### config.mk
export PLATFORM = ihp-sg13g2
export DESIGN_NAME = uart_mm_responder
export DESIGN_NICKNAME = d
export VERILOG_FILES = /design/src/rtl/uart_mm_responder.sv
export SDC_FILE = /design/constraint.sdc
export NUM_CORES = 1
export LEC_CHECK = 0
export ABC_CLOCK_PERIOD_IN_PS = 2800
export BUFFER_PORTS_ARGS = -buffer_cell sg13g2_buf_4
export CAP_MARGIN = 25
export CORE_MARGIN = 25
export CORE_UTILIZATION = 68
export CTS_BUF_LIST = sg13g2_buf_8
export DETAILED_ROUTE_END_ITERATION = 8
export GPL_ROUTABILITY_DRIVEN = 1
export PLACE_DENSITY = 0.9
export SYNTH_ARGS = -nofsm -noshare
export SYNTH_HDL_FRONTEND = slang
export SYNTH_SLANG_ARGS = --single-unit
### constraint.sdc
create_clock -name clk -period 2.8 [get_ports clk]
set_input_delay 0.28 -clock clk [delete_from_list [all_inputs] [get_ports clk]]
set_output_delay 0.28 -clock clk [all_outputs]
set_load 0.1 [all_outputs]
### src/rtl/uart_mm_responder.sv
// Avalon-MM responder exposing a two-register UART-style interface (data, control/status).
// Every transfer takes a fixed IDLE -> BUSY -> ACK sequence; RX and TX bytes pass through FIFOs.
module uart_mm_responder #(
  parameter int RX_DEPTH = 64,
  parameter int TX_DEPTH = 64
) (
  input  logic        clk,
  input  logic        reset,
  input  logic        chipselect,
  input  logic        address,
  input  logic        read_n,
  input  logic        write_n,
  input  logic [31:0] writedata,
  output logic [31:0] readdata,
  output logic        waitrequest,
  input  logic        rx_valid,
  input  logic [7:0]  rx_data,
  output logic        rx_ready,
  output logic        tx_valid,
  output logic [7:0]  tx_data,
  input  logic        tx_ready,
  output logic        irq
);

  localparam int RX_AW = $clog2(RX_DEPTH);
  localparam int TX_AW = $clog2(TX_DEPTH);
  localparam logic [RX_AW:0] RX_FULL = RX_DEPTH[RX_AW:0];
  localparam logic [TX_AW:0] TX_FULL = TX_DEPTH[TX_AW:0];

  typedef enum logic [1:0] {IDLE, BUSY, ACK} state_t;

  state_t state, state_next;

  logic             req, busy;
  logic             addr_p0, rd_p0;
  logic [7:0]       wbyte_p0;
  logic [2:0]       wctl_p0;
  logic             re, we, txovf;
  logic             unused_wd;

  logic [7:0]       rx_mem [RX_DEPTH];
  logic [RX_AW-1:0] rx_wptr, rx_rptr;
  logic [RX_AW:0]   rx_count;
  logic             rx_push, rx_pop, rx_nonempty;

  logic [7:0]       tx_mem [TX_DEPTH];
  logic [TX_AW-1:0] tx_wptr, tx_rptr;
  logic [TX_AW:0]   tx_count;
  logic             tx_push, tx_pop, tx_full, tx_ovf_set, ctl_wr;

  logic [31:0]      wspace32;
  logic             ri, wi;
  logic [31:0]      data_word, ctl_word;

  function automatic logic [15:0] sat16(input logic [31:0] v);
    if (v > 32'h0000_FFFF) return 16'hFFFF;
    return v[15:0];
  endfunction

  assign unused_wd = ^{writedata[31:11], writedata[9:2]};

  assign req         = chipselect & (~read_n | ~write_n);
  assign busy        = (state == BUSY);
  assign waitrequest = (state != ACK);

  always_ff @(posedge clk) begin
    if (reset) state <= IDLE;
    else       state <= state_next;
  end

  always_comb begin
    state_next = state;
    case (state)
      IDLE:    if (req) state_next = BUSY;
      BUSY:    state_next = ACK;
      ACK:     state_next = IDLE;
      default: state_next = IDLE;
    endcase
  end

  // Request capture: both strobes low resolves to a read.
  always_ff @(posedge clk) begin
    if (reset) begin
      addr_p0 <= 1'b0;
      rd_p0   <= 1'b0;
    end else if (state == IDLE && req) begin
      addr_p0 <= address;
      rd_p0   <= ~read_n;
    end
  end

  always_ff @(posedge clk) begin
    if (state == IDLE && req) begin
      wbyte_p0 <= writedata[7:0];
      wctl_p0  <= {writedata[10], writedata[1:0]};
    end
  end

  assign rx_nonempty = (rx_count != '0);
  assign rx_ready    = (rx_count != RX_FULL);
  assign rx_push     = rx_valid & rx_ready;
  assign rx_pop      = busy & rd_p0 & ~addr_p0 & rx_nonempty;

  assign tx_full     = (tx_count == TX_FULL);
  assign tx_valid    = (tx_count != '0);
  assign tx_data     = tx_mem[tx_rptr];
  assign tx_pop      = tx_valid & tx_ready;
  assign tx_push     = busy & ~rd_p0 & ~addr_p0 & ~tx_full;
  assign tx_ovf_set  = busy & ~rd_p0 & ~addr_p0 & tx_full;
  assign ctl_wr      = busy & ~rd_p0 & addr_p0;

  always_ff @(posedge clk) begin
    if (rx_push) rx_mem[rx_wptr] <= rx_data;
    if (tx_push) tx_mem[tx_wptr] <= wbyte_p0;
  end

  always_ff @(posedge clk) begin
    if (reset) begin
      rx_wptr  <= '0;
      rx_rptr  <= '0;
      rx_count <= '0;
    end else begin
      if (rx_push) rx_wptr <= rx_wptr + RX_AW'(1);
      if (rx_pop)  rx_rptr <= rx_rptr + RX_AW'(1);
      case ({rx_push, rx_pop})
        2'b10:   rx_count <= rx_count + (RX_AW+1)'(1);
        2'b01:   rx_count <= rx_count - (RX_AW+1)'(1);
        default: rx_count <= rx_count;
      endcase
    end
  end

  always_ff @(posedge clk) begin
    if (reset) begin
      tx_wptr  <= '0;
      tx_rptr  <= '0;
      tx_count <= '0;
    end else begin
      if (tx_push) tx_wptr <= tx_wptr + TX_AW'(1);
      if (tx_pop)  tx_rptr <= tx_rptr + TX_AW'(1);
      case ({tx_push, tx_pop})
        2'b10:   tx_count <= tx_count + (TX_AW+1)'(1);
        2'b01:   tx_count <= tx_count - (TX_AW+1)'(1);
        default: tx_count <= tx_count;
      endcase
    end
  end

  always_ff @(posedge clk) begin
    if (reset) begin
      re    <= 1'b0;
      we    <= 1'b0;
      txovf <= 1'b0;
    end else begin
      if (ctl_wr) begin
        re <= wctl_p0[0];
        we <= wctl_p0[1];
        if (wctl_p0[2]) txovf <= 1'b0;
      end
      if (tx_ovf_set) txovf <= 1'b1;
    end
  end

  assign wspace32  = 32'(TX_DEPTH) - 32'(tx_count);
  assign ri        = re & rx_nonempty;
  assign wi        = we & (wspace32 != 32'd0);
  // RAVAIL reports the occupancy left once this read's pop has taken effect.
  assign data_word = {sat16(32'(rx_count) - 32'd1), 1'b1, 7'b0, rx_mem[rx_rptr]};
  assign ctl_word  = {sat16(wspace32), rx_nonempty, 4'b0, txovf, wi, ri, 6'b0, we, re};

  always_ff @(posedge clk) begin
    if (reset) begin
      readdata <= '0;
      irq      <= 1'b0;
    end else begin
      irq <= ri | wi;
      if (busy) begin
        if (!rd_p0)          readdata <= '0;
        else if (addr_p0)    readdata <= ctl_word;
        else if (rx_nonempty) readdata <= data_word;
        else                 readdata <= '0;
      end
    end
  end

endmodule

# --- Yosys cells after proc, flatten, opt, wreduce, memory -nomap -nowiden ---
# Memory sizes are Yosys's and may differ from the RTL's. A register that Yosys moved wholly into a read port is not among the register bits.
# Cells that the tools add are included.
word_totals:
  in_bits: 48
  ram_bits: 1024
  mem_count: 2
  word_cells: 93
  ff_bits: 89
op_classes:
  bitwise: 20
  n_eq_ne: 9
  muxes: 24
  addsub: 10
  order_cmp: 2
  reduce_logical: 10
memory_table:
  columns: ["memory", "depth", "width", "read_ports", "rd_clocked_by_memory_dff", "write_ports", "line", "source"]
  rows:
  - ["rx_mem", 64, 8, 1, 1, 1, "41", "logic [7:0] rx_mem [RX_DEPTH];"]
  - ["tx_mem", 64, 8, 1, 1, 1, "46", "logic [7:0] tx_mem [TX_DEPTH];"]
op_table:
  columns: ["operator", "count"]
  rows:
  - ["$mux 32", 3]
  - ["$gt 32x16->1 const B", 2]
  - ["$mux 16", 4]
  - ["$reduce_bool 32->1", 1]
  - ["$pmux 7 s2", 2]
  - ["$add 6x1->6 const B", 4]
  - ["$mux 6", 4]
  - ["$add 7x1->7 const B", 2]
  - ["$reduce_bool 7->1", 2]
  - ["$sub 7x1->7 const B", 2]
  - ["$and 1x1->1", 13]
  - ["$mux 1", 9]
  - ["$reduce_bool 2->1", 4]
  - ["$sub 7x1->8 const B", 1]
  - ["$sub 7x7->8 const A", 1]
  - ["$eq 7x7->1 const B", 1]
  - ["$ne 7x7->1 const B", 1]
  - ["$eq 2x1->1 const B", 3]
  - ["$not 1->1", 5]
  - ["$eq 2x2->1 const B", 2]
  - ["$ne 2x2->1 const B", 2]
  - ["$pmux 2 s2", 1]
  - ["$logic_not 2->1", 1]
  - ["$mux 2", 1]
  - ["other kinds (3)", 4]

# --- Longest topological paths before layout ---
# Gate-level depths: netlist of the first run.
depth:
  depth_word: 7
  depth_mapped: 11
  mapped_depth_nobuf: 6

# --- Worst setup path before layout of the first run ---
# Ideal clock, no wire load.
synth_timing:
  path_kind: "reg2out"
  start: "reg (tool-made name)"
  end: "out tx_data[2]"
  path_stages_with_launch: 8
  t_required_ns: 2.520
  arrival_ns: 1.911
  setup_slack_ns: 0.609
  path_cell_list: "dfrbpq_1 > buf_2 > buf_8 > buf_2 > mux4_1 > mux4_1 > inv_1 > a221oi_1"
synth_lines:
  columns: ["item", "line", "source"]
  rows:
  - ["end, declared", "20", "output logic [7:0] tx_data,"]

==> results of run 1 <==
## layer usage
layer | part of all wire, % | routed length, µm
Metal5 | 0.081 | 141
Metal4 | 4.0 | 6908
Metal3 | 40 | 70060
Metal2 | 56 | 96810
## cell usage in the layout, fill, tap and decap left out, types with 17 or more instances in the layout
| master | synthesis | layout |
|---|---|---|
| dfrbpq_1 | 1111 | 1110 |
| a21oi_1 | 42 | 42 |
| buf_8 | 139 | 199 |
| mux2_1 | 1067 | 1067 |
| nand2_1 | 92 | 92 |
| o21ai_1 | 46 | 46 |
| buf_2 | 70 | 40 |
| nor3_1 | 32 | 32 |
| nand3_1 | 41 | 41 |
| mux4_1 | 295 | 295 |
| buf_4 | 73 | 71 |
| inv_1 | 24 | 25 |
| nor2_2 | 55 | 55 |
| xor2_1 | 17 | 17 |
| nand2b_1 | 25 | 25 |
| and2_1 | 20 | 20 |
| buf_1 | 165 | 327 |
| tiehi | 1 | 1111 |
| a22oi_1 | 18 | 18 |
| nor2_1 | 98 | 98 |
| nand2_2 | 29 | 29 |
| nor2b_1 | 34 | 34 |
## critical path, delay by kind of cell, from the launching register on
family | cells | cell delay, ns
AOI/OAI and AO/OA | 3 | 0.51
buffers and inverters | 3 | 0.68
DFF | 1 | 0.33
muxes | 2 | 0.27
and+or+nand+nor | 1 | 0.07
## what timing repair did
item                       4_1_cts  5_1_grt
hold endpoints to repair        14        6
hold buffers                    11        3
setup endpoints to repair        0        4
resized for setup                0        5
## state kept, by name (all words and copies together), names as in the netlist, named ones only
name	count
state	2
tx_count	7
wctl_p0	1
addr_p0	1
re	1
txovf	1
tx_mem	512
rx_mem	512
rx_rptr	6
rd_p0	1
irq	1
tx_wptr	6
wbyte_p0	8
tx_rptr	6
rx_wptr	6
we	1
readdata	20
rx_count	7
## cell type report
| cell class | count | area share, % |
|---|---|---|
| Clock inverter | 1 | 0.005022 |
| Tie cell | 1115 | 7.465 |
| Timing Repair Buffer | 452 | 3.686 |
| Clock buffer | 199 | 4.330 |
| Inverter | 26 | 0.1339 |
| Multi-Input combinational cell | 2023 | 34.17 |
| Sequential cell | 1111 | 50.21 |
## power by group through the flow
stage	combinational [mW]	sequential (mW)	clock, mW
2_1_floorplan	2.35	22.3	0
4_1_cts	2.99	22.2	9.22
6_report	3.04	22.2	9.22
3_3_place_gp	2.91	22.4	0
5_1_grt	3.24	22.2	9.78
3_5_place_dp	2.96	22.4	0
## synthesized netlist by cell type (all sizes together) (21+ instances only)
library cell	number	area, µm²
dfrbpq	1111	54430
mux2	1068	19380
buf	450	6307
mux4	295	11240
nor2	153	1310
nand2	121	983.4
a21oi	49	482.6
o21ai	46	417.3
nand3	41	372.0
nor2b	41	397.4
nor3	38	388.3
nand2b	29	284.9
inv	26	145.2
and2	21	192.3
## path summary, 6_finish.rpt
path,start,to
max,register,tx_data[5]
min,read_n,rd_p0
max reg2reg,rd_p0,tx_mem[11][6]
min reg2reg,readdata[10],readdata[10]
## through the flow
stage	instance area (µm²)	total power, mW	std cells	setup WS, ns	hold slack (ns)
floorplan	106100	24.69	4733	0.6093	0.2875
global placement	103500	25.33	4713	0.6051	0.2879
detailed placement	103500	25.40	4713	0.6101	0.3013
CTS	108300	34.44	4924	0.05035	0.001824
global route	108400	35.27	4927	0.0008236	0.004036
finish	108400	34.50	4927	0.2077	0.06660
## cells by family after synthesis
family / Yosys count / synth area share (%)
multiplexers: 1363 / 31.23
other: 2 / 0.01480
AND/OR/NAND/NOR: 498 / 4.708
flip-flops: 1111 / 55.51
XOR/XNOR: 32 / 0.4738
AO/OA/AOI/OAI: 130 / 1.361
buffers and inverters: 484 / 6.699
==> reports/qor.csv, run 1 <==
metric;value;unit
CP required;2.52;ns
via count;31710;
Num Clock Sinks;1111;
antenna violations before repair;0;
Routed Antenna Nets;0;
TAP cells;0;
slew margin rel.;72.99;%
Worst-Skew Late Latency;0.45;ns
grt Metal4 use;0.3685;%
vias in the first global route;33220;
Worst Clk Skew;0.01784;ns
Rows;100;
leakage;2939;nW
I/O pin count;92;
GR Metal2 Demand/Resource;31.51;%
Final Hold Fails;0;
DR iter-0 viols;2055;
total core area;143300;µm²
largest net degree at the start of global routing;17;
crit-path max cell delay;0.33;ns
RSZ-0062 raised after global routing;false;
Comb pwr share;8.8;%
CTS tree;built;
Post-Syn Instances;3620;
fillers;5063;
final core utilization;75.62;%
Worst Hold Class;input pin to register;
WS Path Type;register to output port;
Post-Route Setup TNS;0;ns
Least-Margin Pin Slew;0.6774;ns
Pwr Density;318.2;nW/µm²
Main synth FF type;dfrbpq_1;
Layout Nets;4965;
synthesized area;98040;µm²
global route hottest layer;Metal2;
hold path cells;4;
TritonCTS buffer count;188;
sw frac;17.36;%
DR WL/cell;35.30;µm
Die Ht;429.7;µm
Critical Path Slowest Stage Cell;dfrbpq_1;
Period minus WS final;2.592;ns
# DRC;0;
Yosys reg bits;1111;
failing checks;max-fanout violations;
# diodes;0;
grt Metal3 use;17.53;%
fraction of layout cells with a size suffix above 1;8.809;%
total global-route track usage;12.00;%
reg2reg path depth;6;
CP most frequent cell;a21oi_1;
register area share after synthesis;55.51;%
detailed placement HPWL;128400;µm
Seq pwr share;64.4;%
Worst Setup Start Kind;register;
Max Fclk;385.8;MHz
R2R Setup Slk;0.57;ns
area of the multi-input gates;37040;µm²
Switch Pwr;5.988;mW
P_int;28.51;mW
initial core utilization;68.40;%
maximum vdd drop;4952;µV
H-Tree Depth;5;
CTS root buffer;buf_8;
run status;complete, but fails checks;
crit-path max FO;8;
die area;184700;µm²
first-pass GRT wire length;259600;µm
Distinct cells, synth;49;
Clk pwr share;26.7;%
CTS Buffer Depth;4;
Ys Warns;1;
clock-pin slew on the worst setup and hold paths;0.03;ns
period utilisation layout;92.58;%
Max Slew Vio Count;0;
Post-CTS Setup Inserts;0;
TritonRoute pass-1 iters;5;
GP Congestion;0.4726;
register area;54430;µm²
wirelength, routed;173900;µm
Mapped Avg Cell Area;27.08;µm²
IO buf count;64;
Area Overhead vs Synth;10.56;%
Vias/cell;6.436;
CP cell instances;buf_2, buf_1, mux4_1, mux2_1, nand2_1, o21ai_1, a21oi_1, a21oi_1, buf_4;
grt ovf;0;
maxcap violations;0;
endpoints failing setup;0;
critical path arrival;2.31;ns
Die Wd;429.7;µm
nature of the critical path endpoint;output port;
max-fanout violation count;1;
No activity file was read; power rests on OpenSTA's default activity.
==> inputs of run 2 (changes only) <==
- CORE_MARGIN: 25 -> default
==> run 2 against run 1 <==
Sequential share of layout area barely moved. Non-clock buffer count fell by 5. Final area barely moved. Critical path depth did not move. Die area fell by 6.9%. Critical path type unchanged. The run still ends with max-fanout violations unresolved. Wire length fell by 1.1%. Global-route usage rose by 0.69 points.
==> reports/qor.csv, run 2 (synthesized netlist as in run 1, its figures left out) <==
metric;value;unit;change
run status;complete, but fails checks;;
failing checks;max-fanout violations;;
max-fanout violation count;1;;unchanged
Die Wd;414.7;µm;-3.5%
commonest non-fill, non-tap cell in the layout;tiehi;;
Final Hold Fails;0;;unchanged
most frequent cells in the layout;tiehi, dfrbpq_1, mux2_1, buf_1, mux4_1;;
# diodes;0;;unchanged
Pwr Density;318.7;nW/µm²;+0.14%
TAP cells;0;;unchanged
# DRC;0;;unchanged
Post-CTS Setup Inserts;0;;unchanged
IO buf count;64;;unchanged
Layout Nets;4960;;-0.10%
reg2reg path depth;6;;unchanged
H-Tree Depth;5;;unchanged
r2r startpoint;state[1];;
Hold Path End;rx_mem[14][4];;
maxcap violations;0;;unchanged
I/O pin count;92;;unchanged
Max Slew Vio Count;0;;unchanged
Period minus WS final;2.593;ns;+0.0007870 ns
RSZ-0062 raised after global routing;false;;
Worst-Skew Late Latency;0.45;ns;about the same
Worst Clk Skew;0.01572;ns;-0.002124 ns
Max Fclk;385.6;MHz;about the same
antenna violations before repair;0;;unchanged
hold path cells;2;;-2
Post-Route Setup TNS;0;ns;unchanged
wirelength, routed;172100;µm;-1.1%
detailed placement HPWL;126600;µm;-1.4%
maximum vdd drop;6403;µV;+29%
Rows;100;;unchanged
critical path arrival;2.31;ns;about the same
Num Clock Sinks;1111;;unchanged
Routed Antenna Nets;0;;unchanged
Worst Setup Start Kind;register;;
biggest regs;rx_mem: 512 flops, tx_mem: 512 flops, readdata: 20 flops;;
TritonRoute pass-1 iters;5;;unchanged
clock-pin slew on the worst setup and hold paths;0.03;ns;about the same
Worst Hold Class;input pin to register;;
area of the multi-input gates;37040;µm²;unchanged
TritonCTS buffer count;188;;unchanged
post-place instance area;103400;µm²;about the same
Area Overhead vs Synth;10.55;%;about the same
total global-route track usage;12.69;%;+0.69 points
vias in the first global route;33080;;-0.41%
Die Ht;414.7;µm;-3.5%
GP Congestion;0.4889;;+3.4%
grt ovf;0;;unchanged
DR WL/cell;34.96;µm;-0.96%
fraction of layout cells with a size suffix above 1;8.635;%;-0.17 points
CTS tree;built;;
nature of the critical path endpoint;output port;;
CTS Buffer Depth;4;;unchanged
WS Path Type;register to output port;;
die area;172000;µm²;-6.9%
Least-Margin Pin Slew;0.6459;ns;-0.03148 ns
register area;54430;µm²;unchanged
slew margin rel.;74.24;%;+1.3 points
worst hold start;rx_data[4];;
period utilisation layout;92.61;%;about the same
largest net degree at the start of global routing;17;;unchanged
via count;31530;;-0.56%
Vias/cell;6.406;;-0.46%
R2R Setup Slk;0.46;ns;-0.11 ns
final non-filler cell area;108400;µm²;about the same
fillers;5115;;+1.0%
leakage;2930;nW;-0.33%
first-pass GRT wire length;256100;µm;-1.3%
CTS root buffer;buf_8;;
total core area;143300;µm²;unchanged
endpoints failing setup;0;;unchanged
initial core utilization;68.40;%;unchanged
RR Endpoint;tx_mem[10][3];;
DR iter-0 viols;1905;;-7.3%
CP required;2.52;ns;about the same
crit-path max FO;8;;unchanged
[run 2: cell types whose count changed in the layout (fill, tap and decap cells not counted), sizes merged]
cell,previous run,this run
dlygate4sd3,14,17
buf,637,629
[run 2: repair_timing]
item                                    CTS  global route
endpoints found under the setup margin    0             5
hold buffers                             14             3
endpoints found under the hold margin    15             5
gates resized for setup                   0             1
[run 2: layout make-up]
cell class / instances / area share, %
sequential: 1111 / 50.21
multi-input combinational: 2023 / 34.17
tie: 1115 / 7.466
clock buffer: 199 / 4.330
timing repair buffer: 447 / 3.683
inverter: 26 / 0.1339
clock inverter: 1 / 0.005022
[run 2: per-layer routing]
layer	wire length, µm	global-route usage (%)
Metal5	36	0
Metal4	7413	0.6280
Metal3	70420	18.86
Metal2	94210	32.62
[run 2: power by group]
part | switching, mW | internal, mW | total, mW
Combinational | 1.78 | 1.26 | 3.05
Sequential | 0.225 | 22.0 | 22.2
Clock | 4.01 | 5.24 | 9.25
[run 2: through the flow]
| step | setup slack, ns | total power, mW | hold slack (ns) | utilization (%) | std cells |
|---|---|---|---|---|---|
| after global routing | 0.003324 | 35.28 | 0.009317 | 75.62 | 4922 |
| after CTS | 0.007244 | 34.47 | 0.003894 | 75.58 | 4919 |
| final | 0.2069 | 34.54 | 0.07380 | 75.62 | 4922 |
| after floorplan | 0.6093 | 24.69 | 0.2875 | - | 4733 |
| after detailed placement | 0.4899 | 25.43 | 0.2914 | 72.15 | 4705 |
| after global placement | 0.5430 | 25.36 | 0.2878 | 72.15 | 4705 |
[run 2: critical path: stages, from the launching register on]
cell	delay [ns]
dfrbpq_1	0.38
buf_8	0.17
buf_2	0.12
buf_2	0.17
buf_2	0.20
mux4_1	0.15
mux4_1	0.18
inv_1	0.03
a221oi_1	0.21
buf_4	0.24
[run 2: how the worst max path moves through the flow]
stage	slack, ns	depth (start not counted)	to	startpoint
final	0.21	9	tx_data[4]	register
after global routing	0.003	9	tx_data[4]	register
after CTS	0.007	9	tx_data[5]	register
after detailed placement	0.49	6	tx_mem[12][4]	state[1]
after global placement	0.54	6	tx_mem[14][6]	state[1]
after floorplan	0.61	7	tx_data[2]	register
==> inputs of run 3 (changes only) <==
- ABC_CLOCK_PERIOD_IN_PS: 2800 -> 2250
- CORE_UTILIZATION: 68 -> 57
- CTS_CLUSTER_SIZE: default -> 4
- PLACE_DENSITY: 0.9 -> 0.8
- clock period: 2.8 -> 2.25 ns (I/O delays scaled with it)
==> run 3 against run 2 <==
The flow still finishes with violations (max-fanout violations). Die area increased by 18%. Clock skew increased by 0.0013 ns. Final area increased by 5.8%. Highest routed layer unchanged.
==> reports/qor.csv, run 3 (synthesized netlist as in run 1, its figures left out) <==
metric;value;unit;change
Metal4 routed WL;4680;µm;-37%
fraction of layout cells with a size suffix above 1;13.54;%;+4.9 points
reg2reg path depth;7;;+1
Hold Path End;rx_mem[1][7];;
DR iter-0 viols;1670;;-12%
Seq pwr share;54.1;%;-10 points
run status;complete, but fails checks;;
CTS root buffer;buf_8;;
crit-path max FO;8;;unchanged
H-Tree Depth;6;;+1
global route hottest layer;Metal2;;
detailed placement HPWL;127400;µm;+0.63%
Max Slew Vio Count;0;;unchanged
Switch Pwr;8.991;mW;+49%
initial core utilization;57.45;%;-11 points
first-pass GRT wire length;263100;µm;+2.7%
grt Metal3 use;16.95;%;-1.9 points
period utilisation layout;97.56;%;
total global-route track usage;11.09;%;-1.6 points
sw frac;17.53;%;+0.10 points
slew margin rel.;68.48;%;-5.8 points
Final WS setup;0.05487;ns;-0.1520 ns
maximum vdd drop;7619;µV;+19%
WS Path Type;register to output port;;
failing checks;max-fanout violations;;
# diodes;0;;unchanged
maxcap violations;0;;unchanged
CTS tree;built;;
Worst Setup Start Kind;register;;
hold path cells;3;;+1
Least-Margin Pin Slew;0.7902;ns;+0.1443 ns
via count;32110;;+1.8%
leakage;4383;nW;+50%
critical path arrival;1.97;ns;-0.34 ns
antenna violations before repair;0;;unchanged
final core utilization;67.18;%;-8.4 points
Rows;109;;+9.0%
clock-pin slew on the worst setup and hold paths;0.02;ns;about the same
TritonRoute pass-1 iters;5;;unchanged
Comb pwr share;7.9;%;-0.9 points
fillers;7017;;+37%
Die Ht;449.7;µm;+8.4%
worst hold start;rx_data[7];;
most frequent cells in the layout;tiehi, dfrbpq_1, mux2_1, buf_8, buf_1;;
max-fanout violation count;1;;unchanged
# DRC;0;;unchanged
Final Hold Fails;0;;unchanged
grt Metal4 use;0.04513;%;-0.58 points
Area Overhead vs Synth;16.94;%;
largest net degree at the start of global routing;17;;unchanged
DR WL Metal3;73640;µm;+4.6%
P_int;42.30;mW;+48%
Routed Antenna Nets;0;;unchanged
wl on Metal2;97750;µm;+3.8%
Vias/cell;6.184;;-3.5%
RR Endpoint;rx_mem[21][6];;
I/O pin count;92;;unchanged
GP Congestion;0.4668;;-4.5%
final hold slack;0.1250;ns;+0.05121 ns
grt ovf;0;;unchanged
post-place instance area;104000;µm²;+0.58%
CP required;2.03;ns;-0.49 ns
biggest regs;rx_mem: 512 flops, tx_mem: 512 flops, readdata: 20 flops;;
vias in the first global route;34320;;+3.7%
die area;202300;µm²;+18%
wirelength, routed;176100;µm;+2.3%
pre-CTS setup slack;0.2502;ns;-0.2398 ns
IO buf count;64;;unchanged
CTS Buffer Depth;4;;unchanged
GR Metal2 Demand/Resource;28.41;%;-4.2 points
TAP cells;0;;unchanged
RSZ-0062 raised after global routing;true;;
commonest non-fill, non-tap cell in the layout;tiehi;;
Worst Hold Class;input pin to register;;
DR WL/cell;33.91;µm;-3.0%
final non-filler cell area;114700;µm²;+5.8%
Pwr Density;447.4;nW/µm²;+40%
Clk pwr share;38.0;%;+11 points
Die Wd;449.7;µm;+8.4%
r2r startpoint;rx_count[4];;
nature of the critical path endpoint;output port;;
total core area;170700;µm²;+19%
R2R Setup Slk;0.23;ns;-0.23 ns
Period minus WS final;2.195;ns;
TritonCTS buffer count;359;;+91%
Num Clock Sinks;1111;;unchanged
Worst Clk Skew;0.01700;ns;+0.001277 ns
endpoints failing setup;0;;unchanged
Total Power;51.29;mW;+48%
Worst-Skew Late Latency;0.47;ns;+0.02 ns
Layout Nets;5200;;+4.8%
Max Fclk;455.6;MHz;
[run 3: power by group through the flow]
stage / Clock, mW / Sequential [mW] / Combinational, mW
2_1_floorplan: 0 / 27.8 / 2.92
3_3_place_gp: 0 / 27.9 / 3.72
3_5_place_dp: 0 / 27.9 / 3.75
4_1_cts: 19.5 / 27.7 / 3.99
5_1_grt: 20.4 / 27.8 / 4.33
6_report: 19.5 / 27.7 / 4.08
[run 3: worst max path at each step]
stage,cells after the start,start,end
finish,9,register,tx_data[6]
floorplan,7,register,tx_data[2]
global placement,6,rx_count[4],rx_mem[56][7]
global route,8,register,tx_data[6]
detailed placement,7,rx_count[4],rx_mem[29][5]
CTS,9,register,tx_data[1]
[run 3: what timing repair did]
action | CTS | global route
gates resized for setup | 63 | 25
hold buffers | 21 | 0
setup buffers | 6 | 13
setup endpoints to repair | 8 | 8
endpoints found under the hold margin | 47 | 0
pin swaps | 3 | 5
gates cloned | 0 | 0
[run 3: through the flow]
stage / TNS, ns / std cells
after floorplan: 0 / 4733
after global placement: 0 / 4751
after detailed placement: 0 / 4751
after CTS: -0.0008029 / 5180
after global routing: -0.6896 / 5193
final: 0 / 5193
[run 3: final cells by class]
class | instances | area (µm²) | share of cell area [%]
Sequential cell | 1111 | 54430 | 47.48
Clock buffer | 401 | 9458 | 8.249
Timing Repair Buffer | 516 | 5447 | 4.751
Tie cell | 1115 | 8092 | 7.058
Inverter | 26 | 147.0 | 0.1282
Clock inverter | 1 | 5.443 | 0.004747
Multi-Input combinational cell | 2023 | 37070 | 32.33
[run 3: worst max-delay path: stages, from the launching register on]
cell      delay [ns]
dfrbpq_2        0.23
buf_16          0.11
buf_16          0.08
buf_4           0.13
mux4_1          0.26
mux4_1          0.20
mux2_1          0.15
nand2_1         0.06
o21ai_1         0.13
buf_8           0.16
[run 3: layer usage]
metal	up-vias	part of all wire [%]
Metal5	-	0.014
Metal2	15170	56
Metal3	675	42
Metal4	2	2.7
Metal1	16270	-
